===== src/rtl/keypad_scan_ctrl_pkg.sv =====
// Shared types and constants for the keypad scan controller.
package keypad_pkg;

  typedef enum logic [1:0] {
    S_IDLE,
    S_DEBOUNCE,
    S_HELD,
    S_RELEASE
  } kscan_state_t;

  localparam logic [3:0] KEY_NONE = 4'd13;

endpackage


===== src/rtl/keypad_scan_ctrl_if.sv =====
// Scanner-side and CPU-side signals of the keypad scan controller.
// The controller is the slave; the scanner/CPU environment is the master.
interface keypad_scan_ctrl_if;

  logic       key_press;
  logic [3:0] key_data;
  logic       scan_en;
  logic [3:0] key_code;
  logic       key_valid;
  logic       key_ack;
  logic       intr;
  logic       overrun;

  modport master (
    output key_press, key_data, key_ack,
    input  scan_en, key_code, key_valid, intr, overrun
  );

  modport slave (
    input  key_press, key_data, key_ack,
    output scan_en, key_code, key_valid, intr, overrun
  );

endinterface


===== src/rtl/keypad_scan_ctrl_scan_tick_gen.sv =====
// Free-running divider: registered one-cycle tick every SCAN_DIV clocks,
// high in the cycle the counter sits at SCAN_DIV-1.
module scan_tick_gen #(
  parameter int unsigned SCAN_DIV = 50000
) (
  input  logic i_clk,
  input  logic i_rst_n,
  output logic o_tick
);

  localparam int unsigned     CntW    = (SCAN_DIV > 1) ? $clog2(SCAN_DIV) : 1;
  localparam logic [CntW-1:0] CntLast = CntW'(SCAN_DIV - 1);
  localparam logic [CntW-1:0] CntPre  = CntW'(SCAN_DIV - 2);

  logic [CntW-1:0] r_cnt;
  logic            r_tick;

  always_ff @(posedge i_clk) begin
    if (!i_rst_n) begin
      r_cnt  <= '0;
      r_tick <= 1'b0;
    end else begin
      r_cnt  <= (r_cnt == CntLast) ? '0 : r_cnt + 1'b1;
      // Registered one cycle early so the tick lines up with CntLast.
      r_tick <= (r_cnt == CntPre);
    end
  end

  assign o_tick = r_tick;

endmodule


===== src/rtl/keypad_scan_ctrl.sv =====
// Keypad scan controller: tick generation, press/release debounce and VALID/ACK key latch.
// Define KEYPAD_REPEAT_EN to enable auto-repeat while a key is held.
module keypad_scan_ctrl
  import keypad_pkg::*;
#(
  parameter int unsigned SCAN_DIV    = 50000,
  parameter int unsigned DEBOUNCE    = 8,
  parameter int unsigned REPEAT_DLY  = 500,
  parameter int unsigned REPEAT_RATE = 100
) (
  input  logic                i_clk,
  input  logic                i_rst_n,
  keypad_scan_ctrl_if.slave   io_kp
);

  localparam int unsigned    DbW    = $clog2(DEBOUNCE + 1);
  localparam logic [DbW-1:0] DbLast = DbW'(DEBOUNCE - 1);
  localparam logic [DbW-1:0] DbMax  = DbW'(DEBOUNCE);
  localparam logic [DbW-1:0] DbOne  = DbW'(1);

  kscan_state_t   r_state;
  logic [3:0]     r_cand;
  logic [DbW-1:0] r_cnt;
  logic [3:0]     r_code;
  logic           r_valid;
  logic           r_intr;
  logic           r_overrun;

  logic           w_tick;
  logic           w_match;
  logic           w_db_done;
  logic [DbW-1:0] w_cnt_inc;
  logic           w_accept_db;
  logic           w_accept_rep;
  logic           w_accept;

  scan_tick_gen #(
    .SCAN_DIV (SCAN_DIV)
  ) u_tick (
    .i_clk   (i_clk),
    .i_rst_n (i_rst_n),
    .o_tick  (w_tick)
  );

  assign w_match     = io_kp.key_press && (io_kp.key_data == r_cand);
  assign w_db_done   = (r_cnt >= DbLast);
  assign w_cnt_inc   = (r_cnt == DbMax) ? r_cnt : r_cnt + 1'b1;
  assign w_accept_db = w_tick && (r_state == S_DEBOUNCE) && w_match && w_db_done;
  assign w_accept    = w_accept_db || w_accept_rep;

`ifdef KEYPAD_REPEAT_EN
  localparam int unsigned    RepMax = (REPEAT_DLY > REPEAT_RATE) ? REPEAT_DLY : REPEAT_RATE;
  localparam int unsigned    RepW   = $clog2(RepMax + 1);
  localparam logic [RepW-1:0] RepSat = RepW'(RepMax);

  logic [RepW-1:0] r_rep_cnt;
  logic            r_rep_first;
  logic [RepW-1:0] w_rep_next;
  logic [RepW-1:0] w_rep_limit;

  assign w_rep_next   = (r_rep_cnt == RepSat) ? r_rep_cnt : r_rep_cnt + 1'b1;
  assign w_rep_limit  = r_rep_first ? RepW'(REPEAT_RATE) : RepW'(REPEAT_DLY);
  assign w_accept_rep = w_tick && (r_state == S_HELD) && io_kp.key_press &&
                        (w_rep_next >= w_rep_limit);

  // Counts ticks since the last accept; zero whenever the key is not held.
  always_ff @(posedge i_clk) begin
    if (!i_rst_n || (r_state != S_HELD)) begin
      r_rep_cnt   <= '0;
      r_rep_first <= 1'b0;
    end else if (w_tick) begin
      if (!io_kp.key_press) begin
        r_rep_cnt   <= '0;
        r_rep_first <= 1'b0;
      end else if (w_accept_rep) begin
        r_rep_cnt   <= '0;
        r_rep_first <= 1'b1;
      end else begin
        r_rep_cnt   <= w_rep_next;
      end
    end
  end
`else
  logic w_unused_rep;
  assign w_unused_rep = ^{REPEAT_DLY, REPEAT_RATE};
  assign w_accept_rep = 1'b0;
`endif

  always_ff @(posedge i_clk) begin
    if (!i_rst_n) begin
      r_state   <= S_IDLE;
      r_cand    <= KEY_NONE;
      r_cnt     <= '0;
      r_code    <= KEY_NONE;
      r_valid   <= 1'b0;
      r_intr    <= 1'b0;
      r_overrun <= 1'b0;
    end else begin
      if (w_tick) begin
        unique case (r_state)
          S_IDLE: begin
            if (io_kp.key_press) begin
              r_cand  <= io_kp.key_data;
              r_cnt   <= DbOne;
              r_state <= S_DEBOUNCE;
            end
          end
          S_DEBOUNCE: begin
            if (!w_match) begin
              r_state <= S_IDLE;
            end else begin
              r_cnt <= w_cnt_inc;
              if (w_db_done) r_state <= S_HELD;
            end
          end
          S_HELD: begin
            if (!io_kp.key_press) begin
              r_cnt   <= DbOne;
              r_state <= S_RELEASE;
            end
          end
          S_RELEASE: begin
            if (io_kp.key_press) begin
              r_state <= S_HELD;
            end else if (w_db_done) begin
              r_state <= S_IDLE;
            end else begin
              r_cnt <= w_cnt_inc;
            end
          end
          default: r_state <= S_IDLE;
        endcase
      end

      // An ACK coinciding with an accept hands the slot straight to the new key.
      r_intr <= 1'b0;
      if (w_accept) begin
        if (!r_valid || io_kp.key_ack) begin
          r_code    <= r_cand;
          r_valid   <= 1'b1;
          r_intr    <= 1'b1;
          r_overrun <= 1'b0;
        end else begin
          r_overrun <= 1'b1;
        end
      end else if (io_kp.key_ack && r_valid) begin
        r_valid   <= 1'b0;
        r_overrun <= 1'b0;
      end
    end
  end

  assign io_kp.scan_en   = w_tick;
  assign io_kp.key_code  = r_code;
  assign io_kp.key_valid = r_valid;
  assign io_kp.intr      = r_intr;
  assign io_kp.overrun   = r_overrun;

endmodule

===== src/flat_wrapper.sv =====
// flat-port wrapper written by rule: the top's interface ports become plain ports
module keypad_scan_ctrl_flat import keypad_pkg::*;
#(
  parameter int unsigned SCAN_DIV    = 50000,
  parameter int unsigned DEBOUNCE    = 8,
  parameter int unsigned REPEAT_DLY  = 500,
  parameter int unsigned REPEAT_RATE = 100
)
  (i_clk, i_rst_n, io_kp_key_press, io_kp_key_data, io_kp_key_ack, io_kp_scan_en, io_kp_key_code, io_kp_key_valid, io_kp_intr, io_kp_overrun);
  keypad_scan_ctrl_if io_kp_i ();
  input  logic i_clk;
  input  logic i_rst_n;
  input wire logic [$bits(io_kp_i.key_press)-1:0] io_kp_key_press;
  input wire logic [$bits(io_kp_i.key_data)-1:0] io_kp_key_data;
  input wire logic [$bits(io_kp_i.key_ack)-1:0] io_kp_key_ack;
  output wire logic [$bits(io_kp_i.scan_en)-1:0] io_kp_scan_en;
  output wire logic [$bits(io_kp_i.key_code)-1:0] io_kp_key_code;
  output wire logic [$bits(io_kp_i.key_valid)-1:0] io_kp_key_valid;
  output wire logic [$bits(io_kp_i.intr)-1:0] io_kp_intr;
  output wire logic [$bits(io_kp_i.overrun)-1:0] io_kp_overrun;
  assign io_kp_i.key_press = io_kp_key_press;
  assign io_kp_i.key_data = io_kp_key_data;
  assign io_kp_i.key_ack = io_kp_key_ack;
  assign io_kp_scan_en = io_kp_i.scan_en;
  assign io_kp_key_code = io_kp_i.key_code;
  assign io_kp_key_valid = io_kp_i.key_valid;
  assign io_kp_intr = io_kp_i.intr;
  assign io_kp_overrun = io_kp_i.overrun;
  keypad_scan_ctrl #(.SCAN_DIV(SCAN_DIV), .DEBOUNCE(DEBOUNCE), .REPEAT_DLY(REPEAT_DLY), .REPEAT_RATE(REPEAT_RATE)) u_core (.i_clk(i_clk), .i_rst_n(i_rst_n), .io_kp(io_kp_i));
endmodule

===== config.mk =====
export PLATFORM = ihp-sg13g2
export DESIGN_NAME = keypad_scan_ctrl_flat
export DESIGN_NICKNAME = d
export VERILOG_FILES = /design/src/rtl/keypad_scan_ctrl_pkg.sv /design/src/rtl/keypad_scan_ctrl_if.sv /design/src/rtl/keypad_scan_ctrl_scan_tick_gen.sv /design/src/rtl/keypad_scan_ctrl.sv /design/src/flat_wrapper.sv
export SDC_FILE = /design/constraint.sdc
export NUM_CORES = 1
export LEC_CHECK = 0
export BUFFER_PORTS_ARGS = -buffer_cell sg13g2_buf_1
export CELL_PAD_IN_SITES_DETAIL_PLACEMENT = 1
export CELL_PAD_IN_SITES_GLOBAL_PLACEMENT = 1
export CORE_UTILIZATION = 42
export CTS_CLUSTER_DIAMETER = 200
export CTS_CLUSTER_SIZE = 8
export DETAILED_ROUTE_END_ITERATION = 8
export PLACE_DENSITY_LB_ADDON = 0.1
export RECOVER_POWER = 25
export SLEW_MARGIN = 10
export SYNTH_ARGS = -nofsm -noshare
export SYNTH_HDL_FRONTEND = slang
export SYNTH_SLANG_ARGS = --single-unit

===== constraint.sdc =====
create_clock -name i_clk -period 1.36 [get_ports i_clk]
set_clock_uncertainty 0.15 [all_clocks]
set_input_delay 0.136 -clock i_clk [delete_from_list [all_inputs] [get_ports i_clk]]
set_output_delay 0.136 -clock i_clk [all_outputs]
set_load 0.02 [all_outputs]

Word level (Yosys, flattened, before mapping)
Cells that the tools add are included.
- $add $sub $neg: 2
- $lt $le $gt $ge: 1
- equal/unequal tests: 15
- mux-type cells: 20
- bitwise gates (word level): 1
- reductions and logical operators: 16
- operator list (operator ; number):
    equality test 16 bit (second input constant) ; 2
    2-to-1 mux 4 bit ; 6
    adder 16 x 1 -> 16 bit (second input constant) ; 1
    case mux 4 bit (4 select lines) ; 1
    2-to-1 mux 2 bit ; 6
    != test 2 bit (second input constant) ; 5
    case mux 2 bit (4 select lines) ; 1
    2-to-1 mux 1 bit ; 6
    AND reduction 2 bit ; 3
    AND reduction 6 bit ; 1
    logical AND 1 bit ; 5
    AND reduction 5 bit ; 1
    adder 4 x 1 -> 4 bit (second input constant) ; 1
    equality test 2 bit (second input constant) ; 2
    equality test 4 bit ; 1
    equality test 4 bit (second input constant) ; 1
    greater-or-equal comparator 4 x 3 -> 1 bit (second input constant) ; 1
    != test 3 x 2 -> 1 bit (second input constant) ; 1
    != test 3 bit (second input constant) ; 1
    AND reduction 3 bit ; 1
    equality test 2 x 1 -> 1 bit (second input constant) ; 1
    logical NOT 2 bit ; 1
    != test 2 x 1 -> 1 bit (second input constant) ; 1
    nonzero test 2 bit ; 1
    4 further kinds ; 4
- register bits: 34
- input port bits: 8
- output and inout bits: 8
- word-level logic and storage cells: 64

Logic depth before layout (Yosys ltp)
- word-level depth: 6
- mapped depth: 7
- depth with buffers taken out: 5

By module
A second synthesis with hierarchy kept.
- cell total of the unflattened synthesis: 182
- area total of the unflattened synthesis: 3167.9 um2
- by module, submodules not included (module ; instances ; cells an instance ; area each (um2) ; seq. area each (um2)):
    keypad_scan_ctrl ; 1 ; 98 ; 1651.1 ; 832.8
    scan_tick_gen ; 1 ; 84 ; 1516.8 ; 832.8

Least setup slack after synthesis
OpenSTA, ideal clock, no wires.
- path type: register to register
- start point: register u_core.u_tick.r_cnt[2]
- end point: register u_core.u_tick.r_cnt[13]
- setup time: 0.122 ns
- arrival time: 1.044 ns
- required time: 1.088 ns
- slack: 0.044 ns
- stages on the path, launching flop included: 8
- buffers on the path: 2
- clock period less this slack: 1.316 ns
- path through: dfrbpq_1 and4_1 buf_1 and4_1 buf_2 nand4_1 xor2_1 nor2_1
- word-level cells in the longest chain between the ends: 2
- elaborated cells between the ends (all ways): 3
- those cells by class: add/sub (1); eq/ne (1); reduce/logical (1)
- ends and longest elaborated chain (element ; line ; text):
    from (decl) ; keypad_scan_ctrl_scan_tick_gen.sv:15 ; logic [CntW-1:0] r_cnt;
    from (signal assigned) ; keypad_scan_ctrl_scan_tick_gen.sv:23 ; r_cnt <= (r_cnt == CntLast) ? '0 : r_cnt + 1'b1;
    branches (longest 2 deep; another with adder 16 x 1 -> 16 bit) ; n/a ;
Parallel ways; which one is timed is not known.
A chain may end at the register's enable or synchronous reset.

Worst setup path in the final report
- start point: register u_core.r_cand[1]
- end point: register u_core.r_cnt[2]
- word-level cells in the longest chain between the ends: 4
- ends and longest elaborated chain (element ; line ; text):
    from (decl) ; keypad_scan_ctrl.sv:22 ; logic [3:0] r_cand;
    from (signal assigned) ; keypad_scan_ctrl.sv:103 ; r_cand <= io_kp.key_data;
    equality test 4 bit ; keypad_scan_ctrl.sv:45 ; assign w_match = io_kp.key_press && (io_kp.key_data == r_cand);
    logical AND 1 bit ; keypad_scan_ctrl.sv:45 ;
    != test 2 x 1 -> 1 bit (no line) ; n/a ;
    AND reduction 6 bit (no line) ; n/a ;
    to (signal assigned) ; keypad_scan_ctrl.sv:104 ; r_cnt <= DbOne;
    to (signal assigned) ; keypad_scan_ctrl.sv:112 ; r_cnt <= w_cnt_inc;
    to (signal assigned) ; keypad_scan_ctrl.sv:118 ; r_cnt <= DbOne;
    to (decl) ; keypad_scan_ctrl.sv:23 ; logic [DbW-1:0] r_cnt;
Every way passes these cells.

==> qor.txt <==
Inserted Clock Buffers: 9
Clk pin slew, worst setup/hold paths: 40 ps
R2R depth: 6
Synth Instances: 195
I/O pin count: 16
VDD IR-drop max: 3.60 mV
top-area cell type share of the netlist area: 0.523
largest net degree at the start of global routing: 9
Layout Cells excl Fill: 279
hold endpoint: u_core.r_cand[2]$_SDFFE_PN1P_
leakage: 188 nW
final hold vios: 0
H-tree depth: 3
die area: 14900 um^2
area grow syn2layout: 23.0%
placed insts: 255
IO Port Bufs: 15
Crit Path Max Fanout: 7
DRT Metal2 WL: 3300 um
Clock Sinks: 34
vias in the first global route: 1634
Iter 0 DRT Violations: 68
drt drc: 0
Multi-input gate area: 1420 um^2
Commonest cells post-synth: dfrbpq_1 (34), nor2_1 (28), nand2_1 (13), nand3_1 (13), o21ai_1 (13)
Synth Register Bits: 34
CP endpoint kind: register
most frequent cell after synthesis: dfrbpq_1
Max Buffers Root-to-Sink: 2
Total GRT Usage: 0.0597
Post-Syn Area per Cell: 16.3 um^2
Seq/Total Area, Yosys: 0.523
Data arrival, critical path: 1280 ps
Initial Utilization: 0.443
fraction of layout cells with a size suffix above 1: 0.0753
Top FF cell, synth: dfrbpq_1
Metal3 wire len: 2290 um
Slew Viols, Final: 0
Setup WS post-layout: 43.3 ps
tap cells: 0
initial antenna violation count: 0
WHS Path Cells: 3
largest cells by area after synthesis: dfrbpq_1 (52%), nor2_1 (6.4%), xor2_1 (4.6%)
critical path class: register to register
max_cap viols: 0
largest area contributor in the synthesized netlist: dfrbpq_1
die height: 122 um
status: finished clean
CTS tree: done
max-fanout violation count: 0
Crit path required time: 1320 ps
Tcrit/Tclk final: 0.968
first-pass GRT wire length: 9740 um
Power, Total: 1.91 mW
design area: 3920 um^2
CP Launch Type: register
cell area after synthesis: 3180 um^2
clock latency at the later pin of the worst-skew pair: 220 ps
Pwr per Cell Area: 487 nW/um^2
Final ANT Viol Nets: 0
reg-to-reg startpoint: u_core.r_cand[1]$_SDFFE_PN0P_
register area: 1670 um^2
WL final: 5820 um
Area after DPL: 3620 um^2
Final Util: 0.545
GRT Residual Overflow: 0
Worst slew margin: 0.929
DR WL/cell: 20.9 um
Final min period: 1320 ps
worst slew pin tran: 179 ps
row count: 22
worst r2r dst: u_core.r_cnt[2]$_SDFFE_PN0P_
Metal4 WL: 215 um
RSZ-0062 raised after global routing: yes
Hold Path Class: input pin to register
core area: 7190 um^2
DR vias: 1537
Syn. warnings: 1
reg2reg setup slack: 40 ps
hold_sp: io_kp_key_data[2]
CTS root buffer: buf_4
Final nets: 283
Setup WS pre-CTS: -16.4 ps
TritonRoute pass-1 iters: 4
Antenna Cells: 0
detailed placement HPWL: 4310 um
Achievable Freq: 759 MHz
gpl congestion: 0.438
Filler cells: 511
post-synth cell types: 24
Die X: 122 um
Vias/cell: 5.51
Final Setup Violations: 0
cells in the final DEF, fill, tap and decap left out, drive strengths merged:
master,instances
buf,48
tiehi,34
dfrbpq,34
nor2,28
inv,17
o21ai,13
nand3,13
nand2,13
xor2,10
xnor2,8
nor3,8
nand4,7
nor2b,7
nand2b,7
and2,7
a21oi,5
dlygate4sd3,4
a21o,4
and4,4
nor4,4
and3,2
or3,1
mux2,1
report_power, final:
part	total (mW)	internal [mW]	switching (mW)
sequential	1.33	1.33	0.00197
clock	0.511	0.256	0.255
combinational	0.0608	0.0209	0.0398
total	1.91	1.61	0.297
cell type report:
class,count,share of cell area
Clock buffer,9,0.0333
Clock inverter,6,0.00834
Inverter,11,0.0153
Multi-Input combinational cell,142,0.363
Sequential cell,34,0.427
Tie cell,34,0.0630
Timing Repair Buffer,43,0.0908
state kept, by name, indices dropped and copies added, names as in the netlist:
signal,count
u_core.u_tick.r_cnt,16
u_core.io_kp.key_code,4
u_core.r_cand,4
u_core.r_cnt,4
u_core.r_state,2
u_core.io_kp.intr,1
u_core.io_kp.key_valid,1
u_core.io_kp.overrun,1
u_core.u_tick.o_tick,1
kinds of logic (layout without fill, tap and decap cells):
kind of cell / count (synthesis) / after routing / share of synthesized area
flops: 34 / 34 / 0.523
simple gates: 101 / 101 / 0.284
xor+xnor: 18 / 18 / 0.0821
buf+inv: 18 / 69 / 0.0353
other cells: 1 / 34 / 0.00228
mux: 1 / 1 / 0.00570
compound gates: 22 / 22 / 0.0672
worst max path at each step:
| stage | start | to | slack, ps | cells after the start |
|---|---|---|---|---|
| after floorplan | u_core.u_tick.r_cnt[2]$_SDFF_PP0_ | u_core.u_tick.r_cnt[13]$_SDFF_PP0_ | 40 | 7 |
| after global placement | u_core.r_cand[3]$_SDFFE_PN1P_ | u_core.io_kp.overrun$_SDFFE_PN0P_ | 40 | 6 |
| after detailed placement | io_kp_key_data[1] | u_core.io_kp.overrun$_SDFFE_PN0P_ | -20 | 7 |
| after CTS | u_core.r_cand[2]$_SDFFE_PN1P_ | u_core.r_cnt[2]$_SDFFE_PN0P_ | 20 | 6 |
| after global routing | u_core.r_cand[1]$_SDFFE_PN0P_ | u_core.r_cnt[1]$_SDFFE_PN0P_ | -30 | 7 |
| final | u_core.r_cand[1]$_SDFFE_PN0P_ | u_core.r_cnt[2]$_SDFFE_PN0P_ | 40 | 6 |
stage by stage:
stage / setup TNS (ps) / hold WS, ps
6_report: 0 / 18.4
3_3_place_gp: 0 / 164
3_5_place_dp: -27.7 / 159
2_1_floorplan: 0 / 91.8
5_1_grt: -58.5 / 8.95
4_1_cts: 0 / 8.49
worst max-delay path: stages, from the launching register on:
cell and delay (ps):
dfrbpq_1 190, xnor2_1 100, nand4_1 210, o21ai_1 160, buf_2 140, nand3_1 110, a21o_1 140
routing by layer:
layer	vias to the layer above	GRT usage	share of wire
Metal1	812	-	-
Metal2	693	0.162	0.57
Metal4	3	0	0.037
Metal5	-	0	0.0033
Metal3	29	0.0855	0.39
timing repair:
item,CTS,global route
setup buffers,2,3
hold buffers,4,0
endpoints found under the setup margin,4,19
resized for setup,1,8
pin swaps,1,6
hold endpoints to repair,4,0
cloned,0,0
Note: power is estimated with default switching activity, not from simulation.
